**src/rtl/fp16div.sv**
```systemverilog
// Sequential FP16 divider (restoring radix-2), fixed 14-cycle start-to-done latency.
// Define FP16DIV_RNE_EN for round-to-nearest-even; otherwise the quotient is truncated.
module fp16div (
   input  logic        clk,
   input  logic        rst,
   input  logic        start,
   input  logic [15:0] a,
   input  logic [15:0] b,
   output logic        busy,
   output logic        done,
   output logic [15:0] x
);

`ifdef FP16DIV_RNE_EN
   localparam logic RNE = 1'b1;
`else
   localparam logic RNE = 1'b0;
`endif

   typedef enum logic [1:0] {
      S_IDLE,
      S_PRE,
      S_DIV,
      S_RND
   } state_t;

   typedef enum logic [1:0] {
      SP_NONE,
      SP_INF,
      SP_ZERO
   } spec_t;

   state_t             r_state;
   state_t             w_next;
   spec_t              r_spec;
   spec_t              w_spec;

   logic [15:0]        r_a;
   logic [15:0]        r_b;
   logic               r_sign;
   logic signed [6:0]  r_exp;
   logic [12:0]        r_rem;
   logic [10:0]        r_mb;
   logic [10:0]        r_q;
   logic [3:0]         r_cnt;
   logic               r_busy;
   logic               r_done;
   logic [15:0]        r_x;

   logic [4:0]         w_ea;
   logic [4:0]         w_eb;
   logic [10:0]        w_ma;
   logic [10:0]        w_mb;
   logic               w_lt;
   logic [6:0]         w_e0;
   logic [12:0]        w_div0;

   logic               w_ge;
   logic [11:0]        w_sub;
   logic [12:0]        w_rem_n;

   logic               w_guard;
   logic               w_sticky;
   logic               w_lsb;
   logic               w_up;
   logic [10:0]        w_mant_r;
   logic               w_carry;
   logic [9:0]         w_frac_r;
   logic signed [6:0]  w_exp_r;
   logic [15:0]        w_res;

   // Operand classification and mantissa alignment (PRE)
   assign w_ea   = r_a[14:10];
   assign w_eb   = r_b[14:10];
   assign w_ma   = {1'b1, r_a[9:0]};
   assign w_mb   = {1'b1, r_b[9:0]};
   assign w_lt   = (w_ma < w_mb);
   assign w_e0   = {2'b00, w_ea} - {2'b00, w_eb} + 7'd15 - {6'd0, w_lt};
   assign w_div0 = w_lt ? {1'b0, w_ma, 1'b0} : {2'b00, w_ma};

   always_comb begin
      w_spec = SP_NONE;
      if ((w_ea == 5'h1F) || (w_eb == 5'h1F)) begin
         w_spec = SP_INF;
      end else if (w_eb == 5'h00) begin
         w_spec = SP_INF;
      end else if (w_ea == 5'h00) begin
         w_spec = SP_ZERO;
      end
   end

   // One restoring step; remainder stays below 2*mb so 13 bits suffice
   assign w_ge    = (r_rem >= {2'b00, r_mb});
   assign w_sub   = 12'(r_rem - {2'b00, r_mb});
   assign w_rem_n = w_ge ? {w_sub, 1'b0} : {r_rem[11:0], 1'b0};

   // Rounding and packing (RND)
   assign w_guard  = r_q[0];
   assign w_sticky = |r_rem;
   assign w_lsb    = r_q[1];
   assign w_up     = RNE & w_guard & (w_sticky | w_lsb);
   assign w_mant_r = {1'b0, r_q[10:1]} + {10'd0, w_up};
   assign w_carry  = w_mant_r[10];
   assign w_frac_r = w_carry ? 10'd0 : w_mant_r[9:0];
   assign w_exp_r  = r_exp + $signed({6'd0, w_carry});

   always_comb begin
      w_res = {r_sign, w_exp_r[4:0], w_frac_r};
      if (r_spec == SP_INF) begin
         w_res = {r_sign, 5'h1F, 10'd0};
      end else if (r_spec == SP_ZERO) begin
         w_res = {r_sign, 15'd0};
      end else if (w_exp_r >= 7'sd31) begin
         w_res = {r_sign, 5'h1F, 10'd0};
      end else if (w_exp_r <= 7'sd0) begin
         w_res = {r_sign, 15'd0};
      end
   end

   always_ff @(posedge clk or posedge rst) begin
      if (rst) begin
         r_state <= S_IDLE;
      end else begin
         r_state <= w_next;
      end
   end

   always_comb begin
      w_next = r_state;
      unique case (r_state)
         S_IDLE: if (start) w_next = S_PRE;
         S_PRE:  w_next = S_DIV;
         S_DIV:  if (r_cnt == 4'd11) w_next = S_RND;
         S_RND:  w_next = S_IDLE;
         default: w_next = S_IDLE;
      endcase
   end

   always_ff @(posedge clk or posedge rst) begin
      if (rst) begin
         r_a    <= 16'd0;
         r_b    <= 16'd0;
         r_sign <= 1'b0;
         r_exp  <= 7'sd0;
         r_rem  <= 13'd0;
         r_mb   <= 11'd0;
         r_q    <= 11'd0;
         r_cnt  <= 4'd0;
         r_spec <= SP_NONE;
         r_busy <= 1'b0;
         r_done <= 1'b0;
         r_x    <= 16'd0;
      end else begin
         r_done <= 1'b0;
         unique case (r_state)
            S_IDLE: begin
               if (start) begin
                  r_a    <= a;
                  r_b    <= b;
                  r_busy <= 1'b1;
               end
            end
            S_PRE: begin
               r_sign <= r_a[15] ^ r_b[15];
               r_exp  <= $signed(w_e0);
               r_rem  <= w_div0;
               r_mb   <= w_mb;
               r_q    <= 11'd0;
               r_cnt  <= 4'd0;
               r_spec <= w_spec;
            end
            S_DIV: begin
               r_rem <= w_rem_n;
               r_q   <= {r_q[9:0], w_ge};
               r_cnt <= r_cnt + 4'd1;
            end
            S_RND: begin
               r_x    <= w_res;
               r_done <= 1'b1;
               r_busy <= 1'b0;
               r_cnt  <= 4'd0;
            end
            default: begin
               r_busy <= 1'b0;
            end
         endcase
      end
   end

   assign busy = r_busy;
   assign done = r_done;
   assign x    = r_x;

endmodule
```
**config.mk**
```make
export PLATFORM = asap7
export DESIGN_NAME = fp16div
export DESIGN_NICKNAME = d
export VERILOG_FILES = /design/src/rtl/fp16div.sv
export SDC_FILE = /design/constraint.sdc
export NUM_CORES = 1
export LEC_CHECK = 0
export BUFFER_PORTS_ARGS = -buffer_cell BUFx2_ASAP7_75t_R
export CAP_MARGIN = 10
export CORE_AREA = 1 1 11.9 14.8
export CORNER = TC
export DETAILED_ROUTE_END_ITERATION = 12
export DIE_AREA = 0 0 12.9 15.8
export PLACE_DENSITY = 0.81
export SLEW_MARGIN = 20
export SYNTH_ARGS = -nofsm -noshare
export SYNTH_HDL_FRONTEND = slang
export SYNTH_SLANG_ARGS = --single-unit
```
**constraint.sdc**
```tcl
# times in ps, capacitances in fF
create_clock -name clk -period 440 [get_ports clk]
set_clock_uncertainty 5 [all_clocks]
set_input_delay 0 -clock clk [delete_from_list [all_inputs] [get_ports clk]]
set_output_delay 0 -clock clk [all_outputs]
set_load 10 [all_outputs]
```
**asap7_excerpts/config.mk**
```make
# Some lines of asap7/config.mk
# A value set with ?= is a default, which the design's own settings replace.
export DONT_USE_CELLS          = *x1p*_ASAP7* *xp*_ASAP7*
export DONT_USE_CELLS          += SDF* ICG*
export IO_PLACER_H             ?= M4
export IO_PLACER_V             ?= M5
export PLACE_DENSITY ?= 0.60
export MIN_ROUTING_LAYER       ?= M2
export MIN_CLK_ROUTING_LAYER   ?= M4
export MAX_ROUTING_LAYER       ?= M7
```
**asap7_excerpts/tech.lef**
```lef
# Some lines of asap7/lef/asap7_tech_1x_201209.lef
LAYER M1
  TYPE ROUTING ;
  DIRECTION VERTICAL ;
  PITCH 0.036 ;
  WIDTH 0.018 ;
END M1
LAYER M2
  TYPE ROUTING ;
  DIRECTION HORIZONTAL ;
  WIDTH 0.018 ;
  PITCH 0.045 0.036 ;
END M2
LAYER M3
  TYPE ROUTING ;
  DIRECTION VERTICAL ;
  PITCH 0.036 ;
  WIDTH 0.018 ;
END M3
LAYER M4
  TYPE ROUTING ;
  DIRECTION HORIZONTAL ;
  PITCH 0.048 ;
  WIDTH 0.024 ;
END M4
LAYER M5
  TYPE ROUTING ;
  DIRECTION VERTICAL ;
  PITCH 0.048 ;
  WIDTH 0.024 ;
END M5
LAYER M6
  TYPE ROUTING ;
  DIRECTION HORIZONTAL ;
  PITCH 0.064 ;
  WIDTH 0.032 ;
END M6
LAYER M7
  TYPE ROUTING ;
  DIRECTION VERTICAL ;
  PITCH 0.064 ;
  WIDTH 0.032 ;
  TYPE ROUTING ;
  DIRECTION VERTICAL ;
END M7
# Some lines of asap7/lef/asap7sc7p5t_28_R_1x_220121a.lef
SITE asap7sc7p5t
  CLASS CORE ;
  SIZE 0.054 BY 0.270 ;
END asap7sc7p5t
```
**asap7_excerpts/setRC.tcl**
```tcl
# Some lines of asap7/setRC.tcl
# Resistance in kohm and capacitance in fF, per um of wire. Final timing uses extracted values instead.
set_layer_rc -layer M2 -resistance 4.62311E-02 -capacitance 1.84542E-01
set_layer_rc -layer M3 -resistance 3.63251E-02 -capacitance 1.53955E-01
set_layer_rc -layer M4 -resistance 2.03083E-02 -capacitance 1.89434E-01
set_layer_rc -layer M5 -resistance 1.93005E-02 -capacitance 1.71593E-01
set_layer_rc -layer M6 -resistance 1.18619E-02 -capacitance 1.76146E-01
set_layer_rc -layer M7 -resistance 1.25311E-02 -capacitance 1.47030E-01
set_wire_rc -signal -resistance 3.23151E-02 -capacitance 1.73323E-01
set_wire_rc -clock -resistance 5.13971E-02 -capacitance 1.44549E-01
```
**asap7_excerpts/cells.lib**
```liberty
/* Excerpt of the cell library that the flow read, with its values unchanged. Cells: for some kinds
   of gate, the type with the most total area after synthesis of the first run. Some cells of the
   worst setup path after layout of the first run are included. Some of that path's arcs have their
   delay table, with only the index points near the path's slews and loads. Of an arc's conditions,
   only those that set its delay on the path are kept. Units and nominal conditions, the same in
   each file, are given once. Other cells, attributes and tables are omitted. */
/* asap7/lib/NLDM/asap7sc7p5t_AO_RVT_TT_nldm_211120.lib.gz */
library (asap7sc7p5t_AO_RVT_TT_nldm_211120) {
  delay_model : table_lookup;
  capacitive_load_unit (1,ff);
  leakage_power_unit : "1pW";
  time_unit : "1ps";
  voltage_unit : "1V";
  nom_temperature : 25;
  nom_voltage : 0.7;
  operating_conditions (PVT_0P7V_25C) {
    process : 1;
    temperature : 25;
    voltage : 0.7;
  }
  lu_table_template (delay_template_7x7_x1) {
    variable_1 : input_net_transition;
    variable_2 : total_output_net_capacitance;
  }
  cell (AO31x2_ASAP7_75t_R) {
    area : 0.23328;
    pin (Y) {
      direction : output;
      function : "(A1 * A2 * A3) + (B)";
      timing () {
        related_pin : "A3";
        timing_sense : positive_unate;
        timing_type : combinational;
        cell_rise (delay_template_7x7_x1) {
          index_1 ("10, 20");
          index_2 ("1.44, 2.88");
          values ( \
            "22.2535, 25.9296", \
            "24.01, 27.6689" \
          );
        }
      }
    }
    pin (A1) {
      direction : input;
      capacitance : 1.10756;
    }
    pin (A2) {
      direction : input;
      capacitance : 1.03094;
    }
    pin (A3) {
      direction : input;
      capacitance : 1.02065;
    }
    pin (B) {
      direction : input;
      capacitance : 0.911775;
    }
  }
}
/* asap7/lib/NLDM/asap7sc7p5t_INVBUF_RVT_TT_nldm_220122.lib.gz */
library (asap7sc7p5t_INVBUF_RVT_TT_nldm_211120) {
  lu_table_template (delay_template_7x7_x1) {
    variable_1 : input_net_transition;
    variable_2 : total_output_net_capacitance;
  }
  cell (INVx1_ASAP7_75t_R) {
    area : 0.04374;
    pin (Y) {
      direction : output;
      function : "!A";
      timing () {
        related_pin : "A";
        timing_sense : negative_unate;
        timing_type : combinational;
        cell_rise (delay_template_7x7_x1) {
          index_1 ("20, 40, 80");
          index_2 ("1.44, 2.88, 5.76");
          values ( \
            "15.2686, 21.1646, 32.4575", \
            "20.6986, 28.2361, 39.9619", \
            "28.1233, 38.7407, 54.3196" \
          );
        }
      }
    }
    pin (A) {
      direction : input;
      capacitance : 0.619928;
    }
  }
}
/* asap7/lib/NLDM/asap7sc7p5t_OA_RVT_TT_nldm_211120.lib.gz */
library (asap7sc7p5t_OA_RVT_TT_nldm_211120) {
  cell (OA21x2_ASAP7_75t_R) {
    area : 0.10206;
    leakage_power () {
      value : 177.822;
    }
    pin (Y) {
      direction : output;
      function : "(A1 * B) + (A2 * B)";
    }
    pin (A1) {
      direction : input;
      capacitance : 0.554684;
    }
    pin (A2) {
      direction : input;
      capacitance : 0.584891;
    }
    pin (B) {
      direction : input;
      capacitance : 0.572654;
    }
  }
}
/* asap7/lib/NLDM/asap7sc7p5t_SEQ_RVT_TT_nldm_220123.lib */
library (asap7sc7p5t_SEQ_RVT_TT_nldm_220123) {
  lu_table_template (delay_template_7x7) {
    variable_1 : input_net_transition;
    variable_2 : total_output_net_capacitance;
  }
  cell (DFFASRHQNx1_ASAP7_75t_R) {
    area : 0.37908;
    leakage_power () {
      value : 288.555;
    }
    pin (QN) {
      direction : output;
      function : "IQN";
      timing () {
        related_pin : "CLK";
        timing_sense : non_unate;
        timing_type : rising_edge;
        cell_fall (delay_template_7x7) {
          index_1 ("20, 40");
          index_2 ("1.44, 2.88, 5.76");
          values ( \
            "63.2169, 72.3062, 85.7377", \
            "68.8819, 77.9739, 91.4094" \
          );
        }
      }
    }
    pin (CLK) {
      direction : input;
      capacitance : 0.462899;
    }
    pin (D) {
      direction : input;
      capacitance : 0.561679;
    }
    pin (RESETN) {
      direction : input;
      capacitance : 0.73979;
    }
    pin (SETN) {
      direction : input;
      capacitance : 1.07945;
    }
    ff (IQN,IQNN) {
      clear : "!SETN";
      clocked_on : "CLK";
      next_state : "!D";
      preset : "!RESETN";
    }
  }
}
/* asap7/lib/NLDM/asap7sc7p5t_SIMPLE_RVT_TT_nldm_211120.lib.gz */
library (asap7sc7p5t_SIMPLE_RVT_TT_nldm_211120) {
  lu_table_template (delay_template_7x7_x1) {
    variable_1 : input_net_transition;
    variable_2 : total_output_net_capacitance;
  }
  cell (FAx1_ASAP7_75t_R) {
    area : 0.20412;
    pin (CON) {
      direction : output;
      function : "(!A * !B) + (!A * !CI) + (!B * !CI)";
      timing () {
        related_pin : "CI";
        timing_sense : negative_unate;
        timing_type : combinational;
        when : "(!A * B)";
        cell_rise (delay_template_7x7_x1) {
          index_1 ("10, 20, 40, 80");
          index_2 ("2.88, 5.76");
          values ( \
            "37.3081, 60.1437", \
            "40.3977, 63.193", \
            "47.0042, 69.6555", \
            "60.2238, 83.0802" \
          );
        }
      }
    }
    pin (SN) {
      direction : output;
      function : "(A * B * !CI) + (A * !B * CI) + (!A * B * CI) + (!A * !B * !CI)";
    }
    pin (A) {
      direction : input;
      capacitance : 1.82696;
    }
    pin (B) {
      direction : input;
      capacitance : 1.99671;
    }
    pin (CI) {
      direction : input;
      capacitance : 1.49446;
    }
  }
  cell (NAND2x1_ASAP7_75t_R) {
    area : 0.08748;
    leakage_power () {
      value : 91.2355;
    }
    pin (Y) {
      direction : output;
      function : "(!A) + (!B)";
      timing () {
        related_pin : "A";
        timing_sense : negative_unate;
        timing_type : combinational;
        cell_rise (delay_template_7x7_x1) {
          index_1 ("5, 10, 20");
          index_2 ("2.88, 5.76, 11.52");
          values ( \
            "19.1228, 30.5845, 53.379", \
            "20.9162, 32.3863, 55.2153", \
            "24.5881, 36.0576, 58.8838" \
          );
        }
      }
    }
    pin (A) {
      direction : input;
      capacitance : 0.990183;
    }
    pin (B) {
      direction : input;
      capacitance : 0.990331;
    }
  }
  cell (OR3x1_ASAP7_75t_R) {
    area : 0.08748;
    pin (Y) {
      direction : output;
      function : "(A) + (B) + (C)";
      timing () {
        related_pin : "B";
        timing_sense : positive_unate;
        timing_type : combinational;
        cell_rise (delay_template_7x7_x1) {
          index_1 ("10, 20, 40");
          index_2 ("0.72, 1.44, 2.88");
          values ( \
            "15.564, 18.6326, 24.4727", \
            "18.5964, 21.6863, 27.5411", \
            "22.7478, 25.8686, 31.7771" \
          );
        }
      }
    }
    pin (A) {
      direction : input;
      capacitance : 0.591509;
    }
    pin (B) {
      direction : input;
      capacitance : 0.553062;
    }
    pin (C) {
      direction : input;
      capacitance : 0.553348;
    }
  }
  cell (XNOR2x2_ASAP7_75t_R) {
    area : 0.16038;
    leakage_power () {
      value : 236.537;
    }
    pin (Y) {
      direction : output;
      function : "(A * B) + (!A * !B)";
      timing () {
        related_pin : "B";
        timing_sense : negative_unate;
        timing_type : combinational;
        when : "!A";
        cell_fall (delay_template_7x7_x1) {
          index_1 ("5, 10, 20");
          index_2 ("1.44, 2.88");
          values ( \
            "34.1295, 37.7838", \
            "35.6131, 39.2336", \
            "38.2382, 41.883" \
          );
        }
      }
    }
    pin (A) {
      direction : input;
      capacitance : 0.972655;
    }
    pin (B) {
      direction : input;
      capacitance : 0.940348;
    }
  }
}
```
Word-level counts from Yosys, hierarchy flattened
Index checks and enable logic that the tools add are counted.
{ "word_totals": {"rom_bits": 0, "ram_bits": 0, "ff_bits": 101, "latch_bits": 0, "mem_count": 0, "output_inout_bits": 18} }
{ "op_classes": {"reduce_logical": 11, "n_addsub": 5, "n_shift": 0, "n_lt_le_gt_ge": 4, "mux": 18, "n_eq_ne": 10, "n_div": 0, "mul": 0, "n_bitwise": 1} }
{ "op_table": {"columns": ["operator", "count"], "rows": [
  ["2-to-1 mux 15 bit", 4],
  ["case mux 13 bit (2 select lines)", 1],
  ["case mux 11 bit (2 select lines)", 1],
  [">= comparator 13 x 11 -> 1 bit", 1],
  ["2-to-1 mux 13 bit", 1],
  ["2-to-1 mux 12 bit", 1],
  ["subtractor 12 x 11 -> 12 bit", 1],
  ["less-than comparator 11 bit", 1],
  ["== test 5 bit (second input constant)", 2],
  ["zero test 5 bit", 2],
  ["2-to-1 mux 2 bit", 5],
  ["case mux 2 bit (4 select lines)", 1],
  ["case mux 4 bit (2 select lines)", 1],
  ["adder 6 x 5 -> 7 bit (second input constant)", 1],
  [">= comparator 7 x 6 -> 1 bit (second input constant)", 1],
  ["less-or-equal comparator 7 x 1 -> 1 bit (second input constant)", 1],
  ["subtractor 7 x 1 -> 7 bit", 1],
  ["== test 2 bit (second input constant)", 3],
  ["AND reduction 2 bit", 3],
  ["nonzero test 2 bit", 3],
  ["subtractor 5 x 5 -> 6 bit", 1],
  ["adder 4 x 1 -> 4 bit (second input constant)", 1],
  ["== test 2 x 1 -> 1 bit (second input constant)", 2],
  ["== test 4 bit (second input constant)", 1],
  ["7 further kinds", 9]
]} }

Depth between registers and ports, before layout
Gate-level depths: netlist of the first run.
{ "logic_depth": {"ltp_word": 5, "ltp_mapped": 9, "depth_no_buf": 9} }

Worst setup path after synthesis of the first run
OpenSTA, ideal clock, no wires.
{ "synth_path": {"path_kind": "register to register", "start": "register r_a[10]", "end": "register r_exp[5]", "stages_incl_launch_ff": 9, "arrival_ps": 312.8, "slack_ps": 94.3, "synth_period_minus_slack_ps": 345.7, "setup_ps": 27.9, "n_path_buf": 0, "required_time_ps": 407.1, "cell_sequence": "DFFASRHQNx1 NAND2x1 FAx1 FAx1 XNOR2x2 XNOR2x2 NAND2x1 OA211x2 AOI221x1"} }
{ "synth_between": {"elab_chain_cells": 3} }
{ "synth_lines": {"columns": ["element", "line", "source"], "rows": [
  ["from (decl)", "38", "logic [15:0] r_a;"],
  ["from (signal assigned)", "141", "r_a <= 16'd0;"],
  ["from (signal assigned)", "158", "r_a <= a;"],
  ["subtractor 5 x 5 -> 6 bit", "78", "assign w_e0 = {2'b00, w_ea} - {2'b00, w_eb} + 7'd15 - {6'd0, w_lt};"],
  ["adder 6 x 5 -> 7 bit", "78", null],
  ["subtractor 7 x 1 -> 7 bit", "78", null],
  ["to (signal assigned)", "165", "r_exp <= $signed(w_e0);"],
  ["to (decl)", "41", "logic signed [6:0] r_exp;"]
]} }
Every way passes these cells.
A chain may end at the register's enable or synchronous reset.

Final worst setup path of the first run
{ "layout_path": {"start": "register r_b[10]", "end": "register r_exp[4]"} }
{ "layout_between": {"elab_chain_cells": 3} }
{ "layout_lines": {"columns": ["element", "line", "source"], "rows": [
  ["from (decl)", "39", "logic [15:0] r_b;"],
  ["from (signal assigned)", "142", "r_b <= 16'd0;"],
  ["from (signal assigned)", "159", "r_b <= b;"],
  ["subtractor 5 x 5 -> 6 bit", "78", null],
  ["adder 6 x 5 -> 7 bit", "78", null],
  ["subtractor 7 x 1 -> 7 bit", "78", null]
]} }
Every way passes these cells.

The excerpt's cells in the synthesized netlist of the first run
{ "synth_cells_by_type": {"columns": ["cell", "count", "area_um2"], "rows": [
  ["DFFASRHQNx1", 101, 38.287],
  ["OA21x2", 66, 6.736],
  ["NAND2x1", 48, 4.199],
  ["XNOR2x2", 24, 3.849],
  ["INVx1", 74, 3.237],
  ["OR3x1", 18, 1.575],
  ["FAx1", 3, 0.612],
  ["AO31x2", 2, 0.467],
  ["other types (31)", 254, 28.125],
  ["all cells", 590, 87.086]
]} }

Worst setup path after layout of the first run, arc by arc
Loads are pin plus wire capacitance. Wire resistance can move a delay away from a plain table lookup.
{ "layout_launch": {"path_kind": "register to register", "launch_clk_at_ps": 66.7} }
{ "layout_arcs": {"columns": ["cell", "pins", "edge_in_out", "wire_delay_in_ps", "in_slew_ps", "output_load_fF", "cell_delay_ps", "t_out_ps"], "rows": [
  ["DFFASRHQNx1", "CLK -> QN", "rise -> fall", 0.0, 29.9, 3.23, 76.6, 143.3],
  ["INVx1", "A -> Y", "fall -> rise", 0.5, 41.2, 2.36, 25.7, 169.4],
  ["NAND2x1", "B -> Y", "rise -> fall", 0.3, 30.9, 1.60, 15.8, 185.5],
  ["FAx1", "CI -> CON", "fall -> rise", 0.1, 20.1, 3.33, 43.8, 229.4],
  ["FAx1", "CI -> CON", "rise -> fall", 0.5, 81.2, 2.82, 49.6, 279.6],
  ["XNOR2x2", "A -> Y", "fall -> rise", 0.4, 60.1, 1.14, 39.1, 319.1],
  ["XNOR2x2", "B -> Y", "rise -> fall", 0.1, 12.3, 1.66, 36.7, 355.9],
  ["NAND2x1", "A -> Y", "fall -> rise", 0.1, 13.4, 3.40, 24.1, 380.2],
  ["OR3x1", "B -> Y", "rise -> rise", 0.2, 37.9, 1.07, 23.8, 404.2],
  ["AO31x2", "A3 -> Y", "rise -> rise", 0.1, 13.4, 0.78, 21.1, 425.4]
]} }
{ "layout_path_end": {"arrival_ps": 425.5, "required_time_ps": 485.4, "slack_ps": 59.9} }

==> key figures, run 1 <==
STA
  – Hold Fails Final Rpt: 0
  – Setup Viol. Count Final: 0
  – Fin crit period: approximately 380 ps
  – Setup TNS: 0 ps
  – Max Slew Vio Count: 0
  – Worst-margin pin slew: about 220 ps
  – Max Fclk: roughly 2600 MHz
  – Relative slew slack: 0.300
  – Fin crit share: 0.864
  – RSZ-0062 raised after global routing: no

Clock network
  – CTS Hold Bufs: 130
  – Worst skew pair latency: 67 ps
  – Post-CTS sizing: 0
  – Root cell of the clock tree: BUFx4
  – Clock Pin Slew Worst Setup and Hold Paths: between 30 and 40 ps
  – CTS H-tree depth: 3
  – CTS Buf Count: 9
  – CTS max path bufs: 2
  – CTS tree: done
  – TritonCTS Sinks: around 100
  – Setup bufs post-CTS: 0

Route
  – Post-detailed-route wirelength per cell: 1.90 um
  – Initial DRT Pass Iterations: 4
  – Via density: 6.92
  – DRC: 0
  – Via count: 6695
  – Final Routed Wirelength: about 1.8 mm
  – Antenna Violating Nets Remaining: 0
  – Initial drt markers: 149

Setup path
  – WP data required: approximately 490 ps
  – Worst Path Buf+Inv: 1
  – CP Class: reg -> reg
  – CP arrival: ~430 ps
  – FF-to-FF path depth: 9
  – Crit path max-delay cell type: DFFASRHQNx1
  – Critical path capture point type: flip-flop
  – Worst R2R Setup Slack: between 50 and 60 ps
  – CP Cell Sequence: INVx1, NAND2x1, FAx1, FAx1, XNOR2x2, XNOR2x2, NAND2x1, OR3x1, AO31x2
  – Crit Path Max Fanout: 4
  – Type of origin of the critical path: flip-flop
  – Reg2reg start: r_b[10]$_DFFE_PP0P_
  – Critical path's largest stage delay: 77 ps
  – FF-to-FF End: r_exp[4]$_DFFE_PP0P_
  – Delay-heaviest family, CP: adder cells

Logic synthesis
  – Post-Synthesis Cells: a little under 600
  – Synthesized flop and latch total: slightly above 100
  – Synth area leaders: DFFASRHQNx1 (44%), OA21x2 (7.7%), NAND2x1 (4.8%)
  – Synth Flop Type: DFFASRHQNx1
  – Post-synthesis cell type count: 39
  – Synth top area share: 0.440
  – Post-synth ARST share: 1.00
  – Synth area leader: DFFASRHQNx1
  – Seq/Total Area, Yosys: 0.440
  – Yosys warnings: 1
  – Mapped cell area: 87.1 sq um
  – Mapped Avg Cell Area: about 0.15 sq um

Placed design
  – Port bufs: between 50 and 60
  – Area after DPL: between 90 and 100 sq um
  – Placed insts: between 800 and 900
  – Gpl congestion: approximately 0.58
  – Post-detail-place hpwl: 1.14 mm

Layout
  – Most frequent cells in the layout: BUFx2 (184), DFFASRHQNx1 (101), TIEHIx1 (101)
  – Non-Filler Instances: 967
  – Fillers: roughly 670
  – Most common cell after layout, fill and taps aside: BUFx2
  – Post-route cell area: roughly 110 sq um
  – Util after Layout: 0.736
  – Synth-to-Final Area Change: 23.8%
  – N_diodes: 0
  – Ratio of cells with drive above 1 in the final layout: 0.433
  – Final #Nets: 900

Die
  – I/O pin count: 53
  – Die H: about 16 um
  – Core Region: between 100 and 150 sq um
  – Die W: around 13 um
  – Initial Util: 0.594
  – Row count: 50
  – Full die area: slightly above 200 sq um

Hold path
  – Min-delay worst type: in -> async

Global route
  – Number of global-route vias before repair: ~6300
  – Largest net degree at the start of global routing: ~70
  – First-pass GRT wire length: 3.04 mm
  – GRT Overall Usage: 0.113
  – Grt ovf: 0

Outcome
  – Status: complete, no violations

Pwr
  – Leakage: 0.0724 uW
  – VDD IR max: approximately 6.5 mV
  – Pwr Density: approximately 18000 mW/mm^2

Run
  – Max-cap viol count: 0
==> layout make-up <==
type / count / area [sq um] / area share
multi-input cells: 385 / 43.3 / 0.401
flip-flops and latches: 101 / 38.3 / 0.355
repair buffers: 190 / 14.0 / 0.130
tie cells: 101 / 4.42 / 0.0410
inverters: 74 / 3.27 / 0.0303
well taps: 100 / 2.92 / 0.0270
clock buffers: 12 / 1.24 / 0.0115
clock inverters: 4 / 0.394 / 0.00365
==> power breakdown <==
| part | internal [uW] | total [uW] | leakage, uW | switching, uW |
|---|---|---|---|---|
| combinational | 571 | 1180 | 0.0527 | 608 |
| sequential | 443 | 577 | 0.0178 | 134 |
| clock | 54.4 | 148 | 0.00194 | 93.1 |
==> per-stage QoR <==
| stage | setup WS, ps | power [uW] | hold slack, ps |
|---|---|---|---|
| after floorplan | 94.3 | 1570 | 5.67 |
| after global placement | 86.1 | 1660 | 22.1 |
| after detailed placement | 78.4 | 1680 | 22.2 |
| after CTS | 73.6 | 1880 | 7.32 |
| after global routing | 48.8 | 1970 | 5.87 |
| final | 59.9 | 1900 | 0.139 |
==> worst min-delay path, delay by kind of cell <==
family                 cells  cell delay, ps
buffers and inverters      4             119
==> cell usage after synthesis (all sizes together), types with 2 or more instances <==
cell type and instances:
DFFASRHQN 101, OAI22 13, OAI21 14, AOI22 3, MAJ 9, AND2 22, NAND2 48, AO211 3
AO221 6, OR3 18, AOI221 2, INV 74, OA21 66, AO21 34, AOI21 4, AO32 8
AO22 9, XOR2 5, AND3 14, OA222 2, BUF 29, AND4 10, AOI211 8, AO31 2
OR2 12, OA31 2, FA 3, NOR2 10, OR5 4, XNOR2 26, OA211 20, OR4 5
==> flip-flops by register name, indices dropped and copies added, names as in the netlist, 2 cells and up <==
| name | cells |
|---|---|
| r_rem | 13 |
| r_cnt | 4 |
| r_b | 16 |
| r_a | 16 |
| r_q | 11 |
| r_mb | 11 |
| r_exp | 7 |
| r_state | 2 |
| r_spec | 2 |
| x | 16 |
==> layer usage <==
metal | up-vias | GRT usage | routed length [um]
M1 | 2487 | - | -
M2 | 3692 | 0.245 | 586
M3 | 475 | 0.257 | 1020
M4 | 39 | 0.0228 | 186
M5 | 2 | 0.0243 | 38
M6 | 0 | 0 | 6
M7 | - | 0 | 0
==> cell families after synthesis <==
| logic type | share of synthesized area |
|---|---|
| other | 0.000502 |
| AND/OR/NAND/NOR | 0.151 |
| AO/OA/AOI/OAI | 0.268 |
| XOR/XNOR | 0.0574 |
| buffers and inverters | 0.0628 |
| flip-flops | 0.440 |
| adder cells (fa/ha/maj) | 0.0206 |
==> worst max-delay path by stage <==
| stage | startpoint | end | slack (ps) | cells after the start |
|---|---|---|---|---|
| finish | r_b[10]$_DFFE_PP0P_ | r_exp[4]$_DFFE_PP0P_ | 60 | 9 |
| global route | r_b[10]$_DFFE_PP0P_ | r_exp[5]$_DFFE_PP0P_ | 49 | 9 |
| CTS | r_a[8]$_DFFE_PP0P_ | r_rem[1]$_DFFE_PP0P_ | 74 | 7 |
| detailed placement | r_a[10]$_DFFE_PP0P_ | r_exp[5]$_DFFE_PP0P_ | 78 | 8 |
| global placement | r_a[8]$_DFFE_PP0P_ | r_rem[4]$_DFFE_PP0P_ | 86 | 7 |
| floorplan | r_a[10]$_DFFE_PP0P_ | r_exp[5]$_DFFE_PP0P_ | 94 | 8 |
Power figures use the tool's default switching activity.
==> inputs of run 2 (changes only) <==
BUFFER_PORTS_ARGS = -buffer_cell BUFx3_ASAP7_75t_R   (was -buffer_cell BUFx2_ASAP7_75t_R)
==> run 2 against run 1 <==
Against the previous run: count of clock-buffer cells in the layout grew 1; sequential power up 0.9%; clock power rose by 6%; final area is 2.4% higher; global-route usage is 0.37 points higher; non-clock buffer count rose by 24; critical path type unchanged; highest routed layer is now M5.
==> key figures, run 2 (synthesized netlist as in run 1, its figures left out) <==
Outcome
  – Status: complete, no violations

Die
  – Die W: 12.9 um
  – I/O pin count: 53
  – Initial Util: 0.594
  – Core Region: between 100 and 150 sq um
  – Full die area: roughly 200 sq um
  – Die H: 15.8 um
  – Row count: 50

Clock network
  – CTS Hold Bufs: 154
  – TritonCTS Sinks: a little over 100
  – Clock Pin Slew Worst Setup and Hold Paths: ~29 ps
  – CTS tree: done
  – Post-CTS sizing: 0
  – Setup bufs post-CTS: 0
  – Root cell of the clock tree: BUFx4
  – CTS Buf Count: 9
  – Worst skew pair latency: around 67 ps
  – CTS H-tree depth: 3
  – CTS max path bufs: 2

Placed design
  – Port bufs: 52
  – Post-detail-place hpwl: between 1 and 1.5 mm
  – Pre-CTS setup slack: slightly above 70 ps
  – Gpl congestion: 0.584

STA
  – Worst-margin pin slew: 139 ps
  – Hold Fails Final Rpt: 0
  – Setup TNS: 0 ps
  – Fin crit period: slightly below 400 ps
  – Fin crit share: 0.876
  – Relative slew slack: 0.564
  – Max Slew Vio Count: 0
  – Max Fclk: 2590 MHz
  – RSZ-0062 raised after global routing: no
  – Setup Viol. Count Final: 0
  – Worst setup margin: 54.5 ps

Setup path
  – Crit Path Max Fanout: 13
  – Worst R2R Setup Slack: 54 ps
  – CP arrival: 440 ps
  – FF-to-FF path depth: 7
  – Type of origin of the critical path: flip-flop
  – Reg2reg start: r_a[8]$_DFFE_PP0P_
  – FF-to-FF End: r_rem[4]$_DFFE_PP0P_
  – WP data required: just under 500 ps
  – Critical path capture point type: flip-flop
  – CP Class: reg -> reg

Route
  – Initial drt markers: about 150
  – Via density: 6.92
  – Antenna Violating Nets Remaining: 0
  – Post-detailed-route wirelength per cell: about 1.9 um
  – Final Routed Wirelength: about 1.9 mm
  – Via count: slightly below 7000
  – Initial DRT Pass Iterations: 4
  – DRC: 0

Pwr
  – Leakage: between 0.07 and 0.08 uW
  – Pwr Density: 17800 mW/mm^2
  – VDD IR max: between 6 and 7 mV

Global route
  – Grt ovf: 0
  – GRT Overall Usage: 0.117
  – First-pass GRT wire length: between 3 and 4 mm
  – Largest net degree at the start of global routing: 43
  – Number of global-route vias before repair: 6313

Layout
  – Util after Layout: 0.754
  – Ratio of cells with drive above 1 in the final layout: 0.447
  – Fillers: 632
  – Synth-to-Final Area Change: 26.8%
  – Most frequent cells in the layout: BUFx2 (155), DFFASRHQNx1 (101), TIEHIx1 (101)
  – Final #Nets: between 900 and 1000
  – N_diodes: 0
  – Most common cell after layout, fill and taps aside: BUFx2

Hold path
  – Min-delay worst type: in -> async

Run
  – Max-cap viol count: 0
==> run 2: cell count changes in the layout (fill, tap and decap cells not counted) <==
cell / previous run / this run
BUFx3: 7 / 59
BUFx2: 184 / 155
BUFx10: 0 / 2
INVx6: 2 / 0
INVx3: 2 / 1
INVx4: 1 / 2
==> run 2: worst max-delay path by stage <==
stage / slack [ps] / cells past startpoint / startpoint / end
3_5_place_dp: 71 / 7 / r_a[8]$_DFFE_PP0P_ / r_rem[4]$_DFFE_PP0P_
3_3_place_gp: 75 / 5 / r_state[1]$_DFFE_PP0P_ / r_rem[8]$_DFFE_PP0P_
4_1_cts: 65 / 7 / r_a[8]$_DFFE_PP0P_ / r_rem[4]$_DFFE_PP0P_
5_1_grt: 46 / 5 / r_state[1]$_DFFE_PP0P_ / r_rem[8]$_DFFE_PP0P_
6_report: 54 / 7 / r_a[8]$_DFFE_PP0P_ / r_rem[4]$_DFFE_PP0P_
2_1_floorplan: 94 / 8 / r_a[10]$_DFFE_PP0P_ / r_exp[5]$_DFFE_PP0P_
==> run 2: report_power, final <==
part	total (uW)	switching [uW]	internal (uW)
Clock	157	88.6	68.0
Sequential	582	138	443
Combinational	1220	619	605
Total	1960	846	1120
==> run 2: area by class of cell <==
cell class / count / area [sq um] / share of cell area
clock buffers: 13 / 1.57 / 0.0143
clock inverters: 2 / 0.175 / 0.00158
inverters: 74 / 3.27 / 0.0296
multi-input cells: 385 / 43.3 / 0.392
flip-flops and latches: 101 / 38.3 / 0.347
well taps: 100 / 2.92 / 0.0264
tie cells: 101 / 4.42 / 0.0400
repair buffers: 214 / 16.5 / 0.150
==> run 2: layer usage <==
metal  share of wire  wire, um  vias to the layer above  global-route usage
M7                 0         0                        -                   0
M6                 0         0                        0                   0
M5             0.019        36                        0              0.0235
M4              0.11       203                       48              0.0289
M3              0.56      1070                      489               0.264
M2              0.31       597                     3782               0.252
M1                 -         -                     2533                   -
==> run 2: critical path, cell delays in order (launching register included) <==
cell,delay (ps)
DFFASRHQNx1,81
INVx1,25
AO22x1,27
AO22x1,22
AO22x1,61
NOR2x1,65
OA211x2,53
OR4x1,38
==> run 2: stage by stage <==
stage / hold WS, ps / std cells / cell area [sq um] / power [uW]
floorplan: 5.67 / 690 / 91.5 / 1570
finish: 11.7 / 990 / 110 / 1960
global placement: 20.7 / 821 / 97.5 / 1670
global route: 9.20 / 990 / 110 / 2020
CTS: 10.2 / 990 / 110 / 1930
detailed placement: 20.8 / 821 / 97.5 / 1690
==> inputs of run 3 (changes only) <==
CORE_AREA = 1 1 16.4 20.4   (was 1 1 11.9 14.8)
DIE_AREA = 0 0 17.4 21.4   (was 0 0 12.9 15.8)
PLACE_DENSITY = unset   (was 0.81)
==> run 3 against run 2 <==
Against the previous run: final cell count is 4.7% higher; critical path depth stayed put; clock power hardly changed; die area is 83% higher; power is 0.89% lower; combinational power hardly changed; wire length is 4.4% lower; largest cell class unchanged; flip-flop and latch count stayed put; non-clock buffer count is 5 higher; sequential share of layout area is 0.69 points lower; largest power group unchanged; register-to-register slack better by 10 ps; global-route usage is 5.6 points lower.
==> key figures, run 3 (synthesized netlist as in run 1, its figures left out) <==
Outcome
  – Status: complete, no violations

Die
  – Die H: around 21 um
  – Initial Util: 0.296
  – I/O pin count: 53
  – Full die area: roughly 370 sq um
  – Core Region: ~300 sq um
  – Die W: 17.4 um
  – Row count: 71

Route
  – Wire length on M4: 95 um
  – Via density: roughly 6
  – Via count: ~6400
  – Initial DRT Pass Iterations: 4
  – Antenna Violating Nets Remaining: 0
  – M2 wire length: about 700 um
  – Initial drt markers: 140
  – Post-detailed-route wirelength per cell: around 1.8 um
  – DRC: 0
  – Final Routed Wirelength: around 1.8 mm
  – DR WL M3: about 1000 um

STA
  – RSZ-0062 raised after global routing: no
  – Fin crit period: 375 ps
  – Setup Viol. Count Final: 0
  – Worst-margin pin slew: roughly 140 ps
  – Hold Fails Final Rpt: 0
  – Max Fclk: between 2000 and 3000 MHz
  – Fin crit share: 0.853
  – Relative slew slack: 0.551
  – Setup TNS: 0 ps
  – Max Slew Vio Count: 0

Setup path
  – Crit Path Max Fanout: 13
  – CP arrival: between 400 and 500 ps
  – Reg2reg start: r_a[8]$_DFFE_PP0P_
  – Crit path max-delay cell type: DFFASRHQNx1
  – Critical path's most frequent cell: AO22x1
  – Worst Setup SP: r_a[8]$_DFFE_PP0P_
  – Delay-heaviest family, CP: compound AO/OA/AOI/OAI gates
  – CP Cell Sequence: INVx1, AO22x1, AO22x1, AO22x1, NOR2x1, OA211x2, OR4x1
  – WP data required: 497 ps
  – Type of origin of the critical path: flip-flop
  – CP Class: reg -> reg
  – Worst Path Buf+Inv: 1
  – Critical path's largest stage delay: 81 ps
  – Critical path capture point type: flip-flop

Clock network
  – Root cell of the clock tree: BUFx4
  – CTS H-tree depth: 3
  – TritonCTS Sinks: slightly above 100
  – Setup bufs post-CTS: 0
  – CTS max path bufs: 2
  – CTS tree: done
  – Worst skew pair latency: ~70 ps
  – Clock Pin Slew Worst Setup and Hold Paths: approximately 34 ps
  – CTS Buf Count: 9

Pwr
  – VDD IR max: between 4 and 5 mV
  – Leakage: 0.0778 uW
  – Pwr Density: between 15000 and 20000 mW/mm^2
  – Switching power: ~840 uW
  – Sw frac: 0.430
  – Sequential power share: 0.298
  – Cell-internal power: about 1100 uW
  – Clk pwr share: 0.079
  – Total design power: approximately 2000 uW
  – Comb power frac: 0.623

Global route
  – Grt ovf: 0
  – Largest net degree at the start of global routing: 53
  – Number of global-route vias before repair: 6207
  – First-pass GRT wire length: between 2 and 3 mm
  – GRT Overall Usage: 0.0610

Run
  – Max-cap viol count: 0

Placed design
  – Gpl congestion: 0.574
  – Post-detail-place hpwl: between 1 and 1.5 mm
  – Port bufs: 52
  – Placed insts: slightly below 900
  – Area after DPL: a little under 100 sq um

Layout
  – Synth-to-Final Area Change: 29.4%
  – Fillers: 1415
  – Final #Nets: a little over 900
  – Post-route cell area: between 100 and 150 sq um
  – N_diodes: 0
  – Ratio of cells with drive above 1 in the final layout: 0.450
  – Non-Filler Instances: around 1000
  – Most common cell after layout, fill and taps aside: BUFx2
  – Most frequent cells in the layout: BUFx2 (154), DFFASRHQNx1 (101), TIEHIx1 (101)

Hold path
  – Min-delay worst type: in -> async
==> run 3: path summary, 6_finish.rpt <==
check,slack [ps],cells past startpoint,endpoint
max,65,7,r_rem[3]$_DFFE_PP0P_
min,4,7,x[10]$_DFFE_PP0P_
max reg2reg,65,7,r_rem[3]$_DFFE_PP0P_
min reg2reg,51,1,x[10]$_DFFE_PP0P_
max in group asynchronous,330,9,r_a[9]$_DFFE_PP0P_
min in group clk,5,4,r_state[0]$_DFFE_PP0P_
==> run 3: tightest hold or removal path: cells and delay by family <==
family	cells	cell delay, ps
buffers and inverters	7	113
==> run 3: area by class of cell <==
type	count	area [sq um]	area share
clock buffer	10	1.12	0.00996
clock inverter	5	0.744	0.00660
inverter	74	3.27	0.0290
multi-input combinational	385	43.3	0.384
sequential	101	38.3	0.340
tap	142	4.14	0.0367
tie	101	4.42	0.0392
timing repair buffer	219	17.4	0.155
==> run 3: routing by layer <==
layer  global-route usage  up-vias  part of all wire
M7                      0        -                 0
M6                      0        0                 0
M5                 0.0146        0             0.018
M4                 0.0148       33             0.052
M3                  0.138      187              0.55
M2                  0.126     3647              0.38
M1                      -     2543                 -
==> run 3: power by group through the flow <==
| stage | registers (uW) | logic [uW] | clock network (uW) |
|---|---|---|---|
| final | 580 | 1210 | 154 |
| after global routing | 592 | 1270 | 163 |
| after CTS | 582 | 1210 | 156 |
| after detailed placement | 592 | 1110 | 0 |
| after global placement | 589 | 1110 | 0 |
| after floorplan | 566 | 1000 | 0 |
==> run 3: per-stage QoR <==
step / worst slack (ps) / util / hold slack (ps)
3_3_place_gp: 71.8 / 0.337 / 20.7
2_1_floorplan: 94.3 / - / 5.67
3_5_place_dp: 71.7 / 0.337 / 20.8
4_1_cts: 64.7 / 0.381 / 3.06
6_report: 64.7 / 0.383 / 3.81
5_1_grt: 49.6 / 0.383 / 1.81
==> run 3: timing repair <==
| item | in CTS | in global routing |
|---|---|---|
| endpoints found under the hold margin | 81 | 0 |
| hold buffers | 154 | 0 |
| resized for setup | 0 | 0 |
